<file path="src/rtl/imem_line_responder.sv">
// Single-line instruction buffer: combinational hit path, req/ack line refill on miss.
// Define IMEM_PERF_CNT_EN to add saturating hit_count/miss_count outputs.
module imem_line_responder #(
   parameter int unsigned LINE_WORDS = 4,
   parameter int unsigned WORD_W     = 33
) (
   input  logic              clk,
   input  logic              reset,
   input  logic [WORD_W-1:0] pc,
   input  logic              flush,
   output logic [WORD_W-1:0] instruction,
   output logic              hold,
   output logic              mem_req,
   output logic [WORD_W-1:0] mem_addr,
   input  logic              mem_ack,
   input  logic [WORD_W-1:0] mem_rdata
`ifdef IMEM_PERF_CNT_EN
   ,
   output logic [31:0]       hit_count,
   output logic [31:0]       miss_count
`endif
);

   localparam int unsigned IDX_W = $clog2(LINE_WORDS);
   localparam int unsigned TAG_W = WORD_W - 2 - IDX_W;
   localparam logic [IDX_W-1:0] LAST_BEAT = IDX_W'(LINE_WORDS - 1);

   typedef enum logic {
      IDLE,
      FILL
   } state_t;

   state_t            state;
   state_t            state_nx;
   logic              line_valid;
   logic [TAG_W-1:0]  line_tag;
   logic [WORD_W-1:0] data [LINE_WORDS];
   logic [IDX_W-1:0]  cnt;
   logic [TAG_W-1:0]  fill_tag;
   logic              kill;

   logic [IDX_W-1:0]  pc_idx;
   logic [TAG_W-1:0]  pc_tag;
   logic              hit;
   logic              start_fill;
   logic              beat_wr;
   logic              fill_done;
   logic              unused_pc_lo;

   assign pc_idx       = pc[2 +: IDX_W];
   assign pc_tag       = pc[WORD_W-1 -: TAG_W];
   assign unused_pc_lo = ^pc[1:0];

   assign hit         = (state == IDLE) && line_valid && (line_tag == pc_tag) && !flush;
   assign hold        = !hit;
   assign instruction = hit ? data[pc_idx] : '0;

   always_ff @(posedge clk or negedge reset) begin
      if (!reset) begin
         state <= IDLE;
      end else begin
         state <= state_nx;
      end
   end

   always_comb begin
      state_nx   = state;
      start_fill = 1'b0;
      beat_wr    = 1'b0;
      fill_done  = 1'b0;
      mem_req    = 1'b0;
      mem_addr   = '0;
      case (state)
         IDLE: begin
            if (!hit) begin
               state_nx   = FILL;
               start_fill = 1'b1;
            end
         end
         FILL: begin
            mem_req = 1'b1;
            // fill base has zero low bits, so concatenation equals base + 4*cnt modulo 2^WORD_W
            mem_addr = {fill_tag, cnt, 2'b00};
            if (mem_ack) begin
               beat_wr = 1'b1;
               if (cnt == LAST_BEAT) begin
                  fill_done = 1'b1;
                  state_nx  = IDLE;
               end
            end
         end
         default: state_nx = IDLE;
      endcase
   end

   always_ff @(posedge clk or negedge reset) begin
      if (!reset) begin
         line_valid <= 1'b0;
         line_tag   <= '0;
         cnt        <= '0;
         fill_tag   <= '0;
         kill       <= 1'b0;
         for (int unsigned i = 0; i < LINE_WORDS; i++) begin
            data[i] <= '0;
         end
      end else begin
         if (start_fill) begin
            fill_tag <= pc_tag;
            cnt      <= '0;
            kill     <= 1'b0;
            if (flush) begin
               line_valid <= 1'b0;
            end
         end
         // a flush mid-refill lets the bus finish but poisons the resulting line
         if ((state == FILL) && flush) begin
            kill <= 1'b1;
         end
         if (beat_wr) begin
            data[cnt] <= mem_rdata;
            cnt       <= cnt + IDX_W'(1);
         end
         if (fill_done) begin
            line_tag   <= fill_tag;
            line_valid <= !kill && !flush;
         end
      end
   end

`ifdef IMEM_PERF_CNT_EN
   always_ff @(posedge clk or negedge reset) begin
      if (!reset) begin
         hit_count  <= '0;
         miss_count <= '0;
      end else begin
         if (hit && (hit_count != '1)) begin
            hit_count <= hit_count + 32'd1;
         end
         if (start_fill && (miss_count != '1)) begin
            miss_count <= miss_count + 32'd1;
         end
      end
   end
`endif

endmodule

</file>
<file path="config.mk">
export PLATFORM = asap7
export DESIGN_NAME = imem_line_responder
export DESIGN_NICKNAME = d
export VERILOG_FILES = /design/src/rtl/imem_line_responder.sv
export SDC_FILE = /design/constraint.sdc
export NUM_CORES = 1
export LEC_CHECK = 0
export BUFFER_PORTS_ARGS = -buffer_cell BUFx2_ASAP7_75t_R
export CORE_AREA = 1 1 17.5 17.7
export CORNER = BC
export CTS_BUF_LIST = BUFx8_ASAP7_75t_R
export DETAILED_ROUTE_END_ITERATION = 8
export DIE_AREA = 0 0 18.5 18.7
export PLACE_DENSITY_LB_ADDON = 0.12
export SYNTH_ARGS = -nofsm -noshare
export SYNTH_HDL_FRONTEND = slang
export SYNTH_SLANG_ARGS = --single-unit
</file>
<file path="constraint.sdc">
# times in ps, capacitances in fF
create_clock -name clk -period 268 [get_ports clk]
set_input_delay 13.4 -clock clk [delete_from_list [all_inputs] [get_ports clk]]
set_output_delay 13.4 -clock clk [all_outputs]
set_load 2 [all_outputs]
</file>
After elaboration in Yosys (flattened, before gate mapping)
Index checks and enable logic that the tools add are counted.

Flip-flop bits (word level): 195. Input bits: 70. Output and inout port bits: 68. Word-level logic and storage cells: 59.

Add/sub/neg operators: 1. Magnitude comparators: 3. Equality and inequality tests: 2. Multiplexer cells: 26. Bitwise logic cells: 3. Reductions and logical operators: 14.

Operators with widths (count): $mux 33 (5); $bwmux 132 (1); $bmux 33 s2 (1); $demux 33 s2 (1); $eq 29x29->1 (1); $mux 1 (15); $reduce_bool 2->1 (4); $ge 3x3->1 const B (2); $logic_and 1x1->1 (6); $not 2->3 (2); $mux 2 (2); $logic_not 1->1 (3); $lt 3x1->1 const B (1); $add 2x1->2 const B (1); $eq 2x2->1 const B (1); $pmux 1 s2 (1); $reduce_and 2->1 (1); $not 1->1 (1).

Depth between registers and ports, before layout
Gate-level depths: netlist of the first run.

Word-level depth: 8. Depth in mapped cells: 7. Gate-level depth less buffers: 5.

Least setup slack after synthesis of the first run
OpenSTA, ideal clock, no wires.

Path type: register to register. Start point: register line_tag[26]. End point: register fill_tag[18]. Library setup time: 15.1 ps. Arrival: 202.8 ps. Data required time: 252.9 ps. Slack: 50.0 ps. Cell stages (with the launch flop): 8. Cell sequence: DFFASRHQNx1 AND2x2 OR5x1 BUFx3 BUFx3 OR5x1 OA31x2 OAI21x1.

Cells in the longest elaborated chain, start to end: 5.

RTL lines: start: declaration (line 36) `logic [TAG_W-1:0] line_tag;`; start signal: assignment (line 124) `line_tag <= fill_tag;`; $eq 29x29->1 (line 54) `assign hit = (state == IDLE) && line_valid && (line_tag == pc_tag) && !flush;`; $logic_and 1x1->1 (2 in a row) (line 54); $mux 1 (line 75) `if (!hit) begin`; $mux 1 (line 73) `case (state)`; end signal: assignment (line 108) `fill_tag <= pc_tag;`; end: declaration (line 39) `logic [TAG_W-1:0] fill_tag;`.

Every way passes these cells. A chain may end at the register's enable or synchronous reset.

Worst setup path in the final report of the first run
Start point: register line_tag[15]. End point: output port instruction[9].

Cells in the longest elaborated chain, start to end: 4.

RTL lines: $eq 29x29->1 (line 54); $logic_and 1x1->1 (2 in a row) (line 54); $mux 33 (line 56) `assign instruction = hit ? data[pc_idx] : '0;`; end: declaration (line 11) `output logic [WORD_W-1:0] instruction,`.

Every way passes these cells.

==> metrics.md, run 1 <==
| Metric | Value |
|---|---|
| Syn Inst Count | 1114 |
| Die ar. | 346 sq um |
| Core area | 271 sq um |
| Synth area leader | DFFASRHQNx1 |
| Worst-path clk slew | 19 ps |
| Clock Skew | 5.55 ps |
| Crit path cell chain | XOR2x2, AND5x1, AND4x1, AND4x2, BUFx6f, OA21x2, BUFx3 |
| Arrival time at the worst endpoint | 272 ps |
| Synth top area share | 0.459 |
| Layout area overhead | 22.6% |
| Critical Path End Type | primary output |
| Routed vias | 11800 |
| Post-synthesis adder-cell area fraction | 0 |
| Synth unique cells | 36 |
| R2r worst-path depth | 6 |
| Routed WL per cell | 1.95 um |
| Die Width | 18.5 um |
| Failing checks | setup timing |
| Crit Path Class | reg2out |
| Layout cell share with drive strength beyond 1 | 0.368 |
| Clock root cell | BUFx8 |
| Avg Cell Area, Syn | ~0.14 sq um |
| Worst Path Required | 255 ps |
| Vias in the first global route | 11100 |
| Most used flip-flop cell after synthesis | DFFASRHQNx1 |
| Slew headroom | 0.688 |
| Hold path start | mem_rdata[12] |
| Top post-synthesis cells by area | DFFASRHQNx1 46%, NOR2x1 7.6%, AO21x1 7.4% |
| Detailed Route Iter0 Violations | 307 |
| Compound-Gate Fraction of Synth Area | 0.236 |
| Vias per cell | 6.95 |
| Status | finished with violations |
| Crit path from | line_tag[15] |
| I/O pin cnt | 138 |
| Worst path slowest cell | DFFASRHQNx1 |
| Synthesized area | approximately 160 sq um |
| First-pass GRT wire length | 5350 um |
| GRT Overall Usage | 0.119 |
| Critical Path End | instruction[9] |
| CTS tree | done |
| Starting Density | 0.593 |
| Largest net degree at the start of global routing | 53 |
| # rows | 61 |
| Simple-gate share of the synthesized area | 0.207 |
| Placer Congestion | 0.571 |
| Startpoint Class | flop |
| Post-DP HPWL | 2120 um |
| FF+latch count, synth | 195 |
| Hold crit path type | in2reg |
| Number of synthesis warnings | 1 |
| TritonCTS Buffers | 17 |
| Setup ws final | -16.9 ps |
| Reg2reg setup slack | 32 ps |
| Drt pass-1 iters | 4 |
| Critical R2R Launch | line_tag[24] |
| Gr ovfl total | 0 |
| Period utilization | 1.06 |
| H-tree depth | 4 |
| Post-synthesis sequential area ratio | 0.459 |
| Post-DRT Antenna Nets | 0 |
| Final Setup Violations | 33 |
| RSZ-0062 raised after global routing | yes |
| Max cap viols | 0 |
| Die height | 18.7 um |
| CP peak stage delay | 46 ps |
| Maximum VDD drop | roughly 12 mV |
| Count leader, synth | DFFASRHQNx1 |
| Final #Nets | 1638 |
| Xor-xnor portion of the synthesized cell area | 0.0234 |
| Final-report hold violation count | 0 |
| Synth async-reset ratio | 1.00 |
| CP max FO | 13 |
| Commonest cells post-synth | 195 x DFFASRHQNx1, 139 x NOR2x1, 136 x AO21x1, 105 x INVx1, 100 x NAND2x1 |
| N_diodes | 0 |
| Fill cells | 1410 |
| CTS sink count | about 200 |
| RR Endpoint | fill_tag[13] |
| Slew Viols, Final | 0 |
| Largest family of logic cells by synthesized area | compound AO/OA/AOI/OAI gates |
| Worst-Margin Slew | 99.8 ps |
| WL final | 3330 um |
| DRC viols | 0 |
| Worst-Skew Late Latency | 52 ps |
| Tot Pwr | 5.61 mW |
| Leakage Power | 98.1 nW |
| Final min period | 285 ps |
| Max Root-Sink Buffers | 2 |
| Setup_tns | -479 ps |
| Power density over cell area | 28400 nW/um^2 |
| Peak Freq | ~3500 MHz |
| Port bufs | 133 |
[placed cells by master (no fill, tap or decap), drive strengths merged, types with 33 or more instances in the layout]
| cell | instances |
|---|---|
| BUF | 348 |
| DFFASRHQN | 195 |
| TIEHI | 195 |
| NOR2 | 140 |
| AO21 | 136 |
| INV | 116 |
| NAND2 | 100 |
| OA211 | 66 |
| OA21 | 38 |
| AND2 | 34 |
| OR5 | 33 |
[how the worst min path moves through the flow]
stage | end | slack (ps) | cells after the start
2_1_floorplan | cnt[0] | -4 | 0
3_3_place_gp | fill_tag[9] | 31 | 3
3_5_place_dp | fill_tag[7] | 31 | 3
4_1_cts | data[106] | 0.09 | 4
5_1_grt | fill_tag[12] | 0.1 | 5
6_report | data[78] | 2 | 4
[state kept, by name, indices dropped and copies added (netlist names)]
register,count
line_valid,1
state,1
data,132
line_tag,29
kill,1
fill_tag,29
cnt,2
[power by group]
group	leakage [nW]	switching [mW]	internal, mW
Combinational	71.7	1.16	1.32
Sequential	22.7	0.469	1.90
Clock	3.68	0.423	0.338
Total	98.1	2.05	3.55
[layer usage]
metal,part of all wire,up-vias,global-route usage,routed length (um)
M7,0,-,0,0
M6,0,0,0,0
M5,0.032,0,0.0310,108
M4,0.12,112,0.0330,406
M3,0.51,837,0.252,1690
M2,0.34,6450,0.265,1130
M1,-,4445,-,-
[layout make-up]
| cell class | count | area, sq um | area share |
|---|---|---|---|
| multi-input combinational | 721 | 75.0 | 0.380 |
| sequential | 195 | 73.9 | 0.375 |
| timing repair buffer | 330 | 26.2 | 0.133 |
| tie | 197 | 8.62 | 0.0437 |
| inverter | 106 | 4.65 | 0.0236 |
| tap | 122 | 3.56 | 0.0180 |
| clock buffer | 18 | 3.15 | 0.0160 |
| clock inverter | 14 | 2.10 | 0.0106 |
[logic make-up after synthesis]
group	after synthesis
and+or+nand+nor	362
AOI/OAI and AO/OA	336
buffers and inverters	196
DFF	195
xor gates and xnor gates	23
other	2
[stage by stage]
stage,std cells,utilization,cell area (sq um),worst slack (ps),hold slack [ps]
after detailed placement,1508,0.661,179,32.3,31.3
after global placement,1508,0.661,179,32.0,31.4
after floorplan,1309,-,169,50.0,-3.50
after global routing,1703,0.727,197,-25.9,0.109
after CTS,1698,0.725,197,-18.9,0.0868
final,1703,0.727,197,-16.9,2.27
[critical path: cells and delay by family, from the launching register on]
family	cells	cell delay, ps
compound gates	1	18
xor+xnor	1	29
buf+inv	2	34
flops	1	46
simple gates	3	88
[what timing repair did]
action | 4_1_cts | 5_1_grt
setup buffers | 4 | 1
resized for setup | 34 | 1
setup endpoints to repair | 34 | 34
endpoints found under the hold margin | 214 | 4
hold buffers | 154 | 4
(Power assumes the default switching activity.)
==> run 2: changes to the inputs <==
CTS_BUF_LIST = not set   (was BUFx8_ASAP7_75t_R)
==> metrics.md, run 2 (same netlist as run 1, synthesis figures left out) <==
| Metric | Value |
|---|---|
| Multi-input gate area | approximately 75 sq um |
| GRT Overall Usage | 0.124 |
| Setup_tns | -948 ps |
| CTS tree | done |
| Net Sw Frac | 0.359 |
| Peak Freq | 3350 MHz |
| Starting Density | 0.593 |
| CTS sink count | approximately 200 |
| Top reg by flops | data |
| NetSw | 2.15 mW |
| Max FFs per register | 132 |
| H-tree depth | 4 |
| Post-DP HPWL | about 2100 um |
| Worst-Margin Slew | 203 ps |
| WL final | 3510 um |
| Min Hold Slack | approximately 1.2 ps |
| Hold path start | mem_rdata[1] |
| CP max FO | 13 |
| Final #Nets | roughly 1800 |
| First-pass GRT wire length | 5630 um |
| TritonCTS Buffers | 17 |
| Port bufs | 133 |
| Power density over cell area | 28900 nW/um^2 |
| Logic pwr share | 0.456 |
| Final Cell Area | 207 sq um |
| DP Area | 179 sq um |
| Failing checks | setup timing |
| Max cap viols | 0 |
| Die height | 18.7 um |
| Largest registers | data (132), fill_tag (29), line_tag (29) |
| RSZ-0062 raised after global routing | yes |
| Worst-Skew Late Latency | 66 ps |
| Arrival time at the worst endpoint | 285 ps |
| Largest net degree at the start of global routing | 53 |
| # rows | 61 |
| Critical R2R Launch | line_tag[24] |
| Core area | between 200 and 300 sq um |
| Maximum VDD drop | 12.1 mV |
| Fill cells | 1310 |
| Die Width | 18.5 um |
| Crit Path Class | reg2out |
| Busiest layer in global routing | M2 |
| Detailed Route Iter0 Violations | 308 |
| Placer Congestion | 0.571 |
| Period utilization | 1.11 |
| Layout area overhead | 28.5% |
| Vias per cell | slightly below 7 |
| I/O pin cnt | 138 |
| Status | finished with violations |
| Setup ws final | -30.8 ps |
| Die ar. | ~350 sq um |
| Clock Skew | 5.33 ps |
| Routed vias | 12400 |
| Critical Path End Type | primary output |
| DRC viols | 0 |
| Post-DRT Antenna Nets | 0 |
| Most frequent cells in the layout | 379 x BUFx2, 195 x DFFASRHQNx1, 195 x TIEHIx1 |
| Slew Viols, Final | 0 |
| Gr ovfl total | 0 |
| Grt M3 use | 0.269 |
| Layout cell share with drive strength beyond 1 | 0.414 |
| Drt pass-1 iters | 4 |
| Max Root-Sink Buffers | 2 |
| Clock root cell | BUFx4 |
| Vias in the first global route | 11700 |
| Final Setup Violations | 34 |
| Crit path from | line_tag[15] |
| Startpoint Class | flop |
| Final min period | 299 ps |
| Routed WL per cell | 1.93 um |
| Pint | 3.83 mW |
| Commonest non-fill, non-tap cell in the layout | BUFx2 |
| Sequential cell area | 73.9 sq um |
| Hold crit path type | in2reg |
| Sequential Power Share | 0.397 |
| Worst Path Required | 255 ps |
| Grt M2 use | 0.278 |
| Leakage Power | 105 nW |
| N_diodes | 0 |
| Grt M4 use | 0.0314 |
| Slew headroom | 0.366 |
| Clock Power Share | 0.147 |
| Final-report hold violation count | 0 |
| Worst-path clk slew | 17 ps |
## run 2: changes by cell type in the layout (fill, tap and decap cells not counted), sizes merged
cell,change
INV,-3
BUF,+124
## run 2: final timing paths
kind / endpoint / slack [ps] / cells past startpoint
min in group asynchronous: fill_tag[13] / 2 / 5
worst max register to register: fill_tag[6] / 17 / 7
worst max-delay path: instruction[3] / -31 / 7
worst min-delay path: data[100] / 1 / 5
max in group asynchronous: data[44] / 179 / 5
worst min register to register: line_tag[14] / 41 / 1
## run 2: cell type report
cell class	instances	share of cell area
Clock buffer	21	0.0190
Clock inverter	11	0.00945
Inverter	106	0.0225
Multi-Input combinational cell	721	0.363
Sequential cell	195	0.358
Tap cell	122	0.0172
Tie cell	197	0.0417
Timing Repair Buffer	451	0.170
## run 2: worst max-delay path: stages, from the launching register on
cell and delay, ps:
DFFASRHQNx1 46, XOR2x2 29, AND5x1 28, AND4x1 25, AND4x2 35, BUFx6f 21, OA21x2 18, BUFx3 14
## run 2: power groups by stage
stage	Clock, mW	Sequential [mW]	Combinational (mW)
floorplan	0	2.34	2.06
global placement	0	2.39	2.33
detailed placement	0	2.40	2.36
CTS	0.880	2.37	2.69
global route	0.908	2.40	2.84
finish	0.879	2.37	2.73
## run 2: per-stage QoR
step	worst slack [ps]	total power, mW	instances	util
final	-30.8	5.98	1824	0.762
after global routing	-38.2	6.16	1824	0.762
after CTS	-32.6	5.94	1817	0.760
after detailed placement	32.3	4.76	1508	0.661
after global placement	32.0	4.72	1508	0.661
after floorplan	50.0	4.40	1309	-
## run 2: what timing repair did
action                                  4_1_cts  5_1_grt
hold buffers                                273        7
pin swaps                                     0        0
endpoints found under the setup margin       34       43
gates resized for setup                      34        2
setup buffers                                 4        1
endpoints found under the hold margin       216       12
## run 2: layer usage
| metal | wire, um | vias up |
|---|---|---|
| M7 | 0 | - |
| M6 | 0 | 0 |
| M5 | 103 | 0 |
| M4 | 426 | 109 |
| M3 | 1830 | 877 |
| M2 | 1160 | 6736 |
| M1 | - | 4687 |
==> run 3: changes to the inputs <==
ABC_AREA = 1   (was not set)
CORE_AREA = 1 1 17.3 17.5   (was 1 1 17.5 17.7)
DIE_AREA = 0 0 18.3 18.5   (was 0 0 18.5 18.7)
==> metrics.md, run 3 <==
| Metric | Value |
|---|---|
| Gr ovfl total | 0 |
| Worst path slowest cell | DFFASRHQNx1 |
| Failing checks | setup timing |
| Final min period | 276 ps |
| Synth area leader | DFFASRHQNx1 |
| R2r worst-path depth | 14 |
| Number of synthesis warnings | 1 |
| Commonest cells post-synth | 294 x AO21x1, 223 x NOR2x1, 195 x DFFASRHQNx1, 55 x INVx1, 53 x BUFx2 |
| DP Area | 173 sq um |
| RR Endpoint | fill_tag[7] |
| Critical Path End Type | primary output |
| Leakage Power | ~100 nW |
| Commonest non-fill, non-tap cell in the layout | BUFx2 |
| Setup_tns | -168 ps |
| Period utilization | 1.03 |
| Max FFs per register | around 130 |
| Die Width | around 18 um |
| Top reg by flops | data |
| Crit path cell chain | BUFx3, NAND2x1, AND4x1, NAND2x1, NOR2x1, NAND2x2, BUFx3, BUFx6f, OR2x2, BUFx6f |
| Reg2reg setup slack | 15 ps |
| Most used flip-flop cell after synthesis | DFFASRHQNx1 |
| Startpoint Class | flop |
| Routed WL per cell | 1.85 um |
| Sequential cell area | 73.9 sq um |
| Final Setup Violations | 34 |
| Slew Viols, Final | 0 |
| Critical Path End | hold |
| CP max FO | 6 |
| Arrival time at the worst endpoint | about 260 ps |
| Crit path from | line_tag[19] |
| CTS sink count | 195 |
| Status | finished with violations |
| Crit Path Class | reg2out |
| Port bufs | 133 |
| Avg Cell Area, Syn | 0.145 sq um |
| Max Root-Sink Buffers | 2 |
| TritonCTS Buffers | 17 |
| Layout area overhead | 30.9% |
| Final core utilization | 0.769 |
| Synth top area share | 0.478 |
| Starting Density | 0.587 |
| Peak Freq | 3620 MHz |
| I/O pin cnt | 138 |
| Core area | 263 sq um |
| Most frequent cells in the layout | 366 x BUFx2, 294 x AO21x1, 222 x NOR2x1 |
| CTS tree | done |
| Syn Inst Count | 1068 |
| GRT Overall Usage | 0.119 |
| Worst-path clk slew | 17 ps |
| Fill cells | 1311 |
| Largest net degree at the start of global routing | between 60 and 70 |
| Final Cell Area | approximately 200 sq um |
| Slew headroom | 0.215 |
| Top post-synthesis cells by area | DFFASRHQNx1 48%, AO21x1 17%, NOR2x1 13% |
| Placed cell count | ~1500 |
| Final #Nets | roughly 1700 |
| Vias per cell | about 6.5 |
| N_diodes | 0 |
| Clock root cell | BUFx4 |
| Post-DRT Antenna Nets | 0 |
| Vias in the first global route | 10900 |
| Max cap viols | 0 |
| Clock Skew | 6.04 ps |
| FF+latch count, synth | 195 |
| Power density over cell area | 28200 nW/um^2 |
| Worst-Margin Slew | 251 ps |
| Count leader, synth | AO21x1 |
| Die ar. | 339 sq um |
| Fin cells | about 1800 |
| Min Hold Slack | 1.27 ps |
| H-tree depth | 4 |
| Drt pass-1 iters | 4 |
| Maximum VDD drop | 10.7 mV |
| Routed vias | ~12000 |
| Synth async-reset ratio | 1.00 |
| Hold crit path type | in2reg |
| Layout cell share with drive strength beyond 1 | 0.349 |
| Largest registers | data (132), fill_tag (29), line_tag (29) |
| Setup ws final | -8.02 ps |
| Final-report hold violation count | 0 |
| Critical R2R Launch | line_tag[20] |
| First-pass GRT wire length | 5320 um |
| Die height | 18.5 um |
| Synth unique cells | 32 |
| Worst Path Required | 255 ps |
| Post-DP HPWL | 1980 um |
| # rows | 60 |
| Worst-Skew Late Latency | ~66 ps |
| WL final | 3300 um |
| Multi-input gate area | 72.3 sq um |
| Post-synthesis sequential area ratio | 0.478 |
| Synthesized area | 155 sq um |
| DRC viols | 0 |
| RSZ-0062 raised after global routing | yes |
| Placer Congestion | 0.549 |
| Detailed Route Iter0 Violations | 232 |
| CP peak stage delay | 49 ps |
run 3: changes by cell type in the layout (fill, tap and decap cells not counted), moves of 14 or more:
cell     delta
AO21x1    +158
NOR2x1     +83
OA211x2    -66
NAND2x1    -60
INVx1      -50
OA21x2     -36
OR5x1      -33
OA31x2     -29
NOR3x1     +28
OR2x2      -28
AOI21x1    -27
XNOR2x2    +24
XOR2x2     -15
NOR2x2     +14
run 3: critical path: cells and delay by family, from the launching register on:
kind | cells | cell delay [ps]
buf+inv | 4 | 64
flops | 1 | 49
simple gates | 6 | 82
run 3: where the power goes:
group	switching [mW]	internal, mW
sequential	0.441	1.85
combinational	1.15	1.36
clock	0.449	0.456
run 3: cell families (layout without fill, tap and decap cells):
group | after synthesis | count (layout) | synth area share
DFF | 195 | 195 | 0.478
other | 2 | 197 | 0.000566
and+or+nand+nor | 372 | 372 | 0.233
AOI/OAI and AO/OA | 341 | 341 | 0.204
buffers and inverters | 131 | 535 | 0.0565
xor gates and xnor gates | 27 | 27 | 0.0280
run 3: repair_timing:
| item | in CTS | in global routing |
|---|---|---|
| endpoints found under the setup margin | 34 | 34 |
| gates cloned | 1 | 3 |
| hold endpoints to repair | 245 | 5 |
| gates resized for setup | 26 | 25 |
| pin swaps | 4 | 9 |
| setup buffers | 8 | 10 |
| hold buffers | 260 | 4 |
run 3: worst min-delay path by stage:
stage | from | to | slack (ps) | cells past startpoint
2_1_floorplan | reset | cnt[0] | -4 | 0
3_3_place_gp | pc[32] | fill_tag[28] | 30 | 3
3_5_place_dp | pc[32] | fill_tag[28] | 30 | 3
4_1_cts | mem_rdata[11] | data[11] | 0.05 | 5
5_1_grt | mem_rdata[15] | data[48] | -0.04 | 5
6_report | mem_rdata[11] | data[110] | 1 | 5
run 3: metrics by stage:
| stage | setup WS, ps | total power [mW] |
|---|---|---|
| 4_1_cts | -5.44 | 5.66 |
| 5_1_grt | -17.7 | 5.89 |
| 6_report | -8.02 | 5.71 |
| 3_3_place_gp | 45.3 | 4.45 |
| 2_1_floorplan | 75.6 | 4.16 |
| 3_5_place_dp | 42.4 | 4.48 |
run 3: routing by layer:
metal	routed length (um)	share of wire	global-route usage
M2	1100	0.33	0.275
M3	1720	0.52	0.253
M4	401	0.12	0.0291
M5	73	0.022	0.0241
M6	3	0.00091	0
M7	0	0	0
run 3: cell type report:
type	count	share of cell area
Tap cell	120	0.0173
Clock buffer	20	0.0198
Clock inverter	12	0.0114
Tie cell	197	0.0426
Sequential cell	195	0.365
Multi-Input combinational cell	740	0.357
Inverter	57	0.0127
Timing Repair Buffer	446	0.174
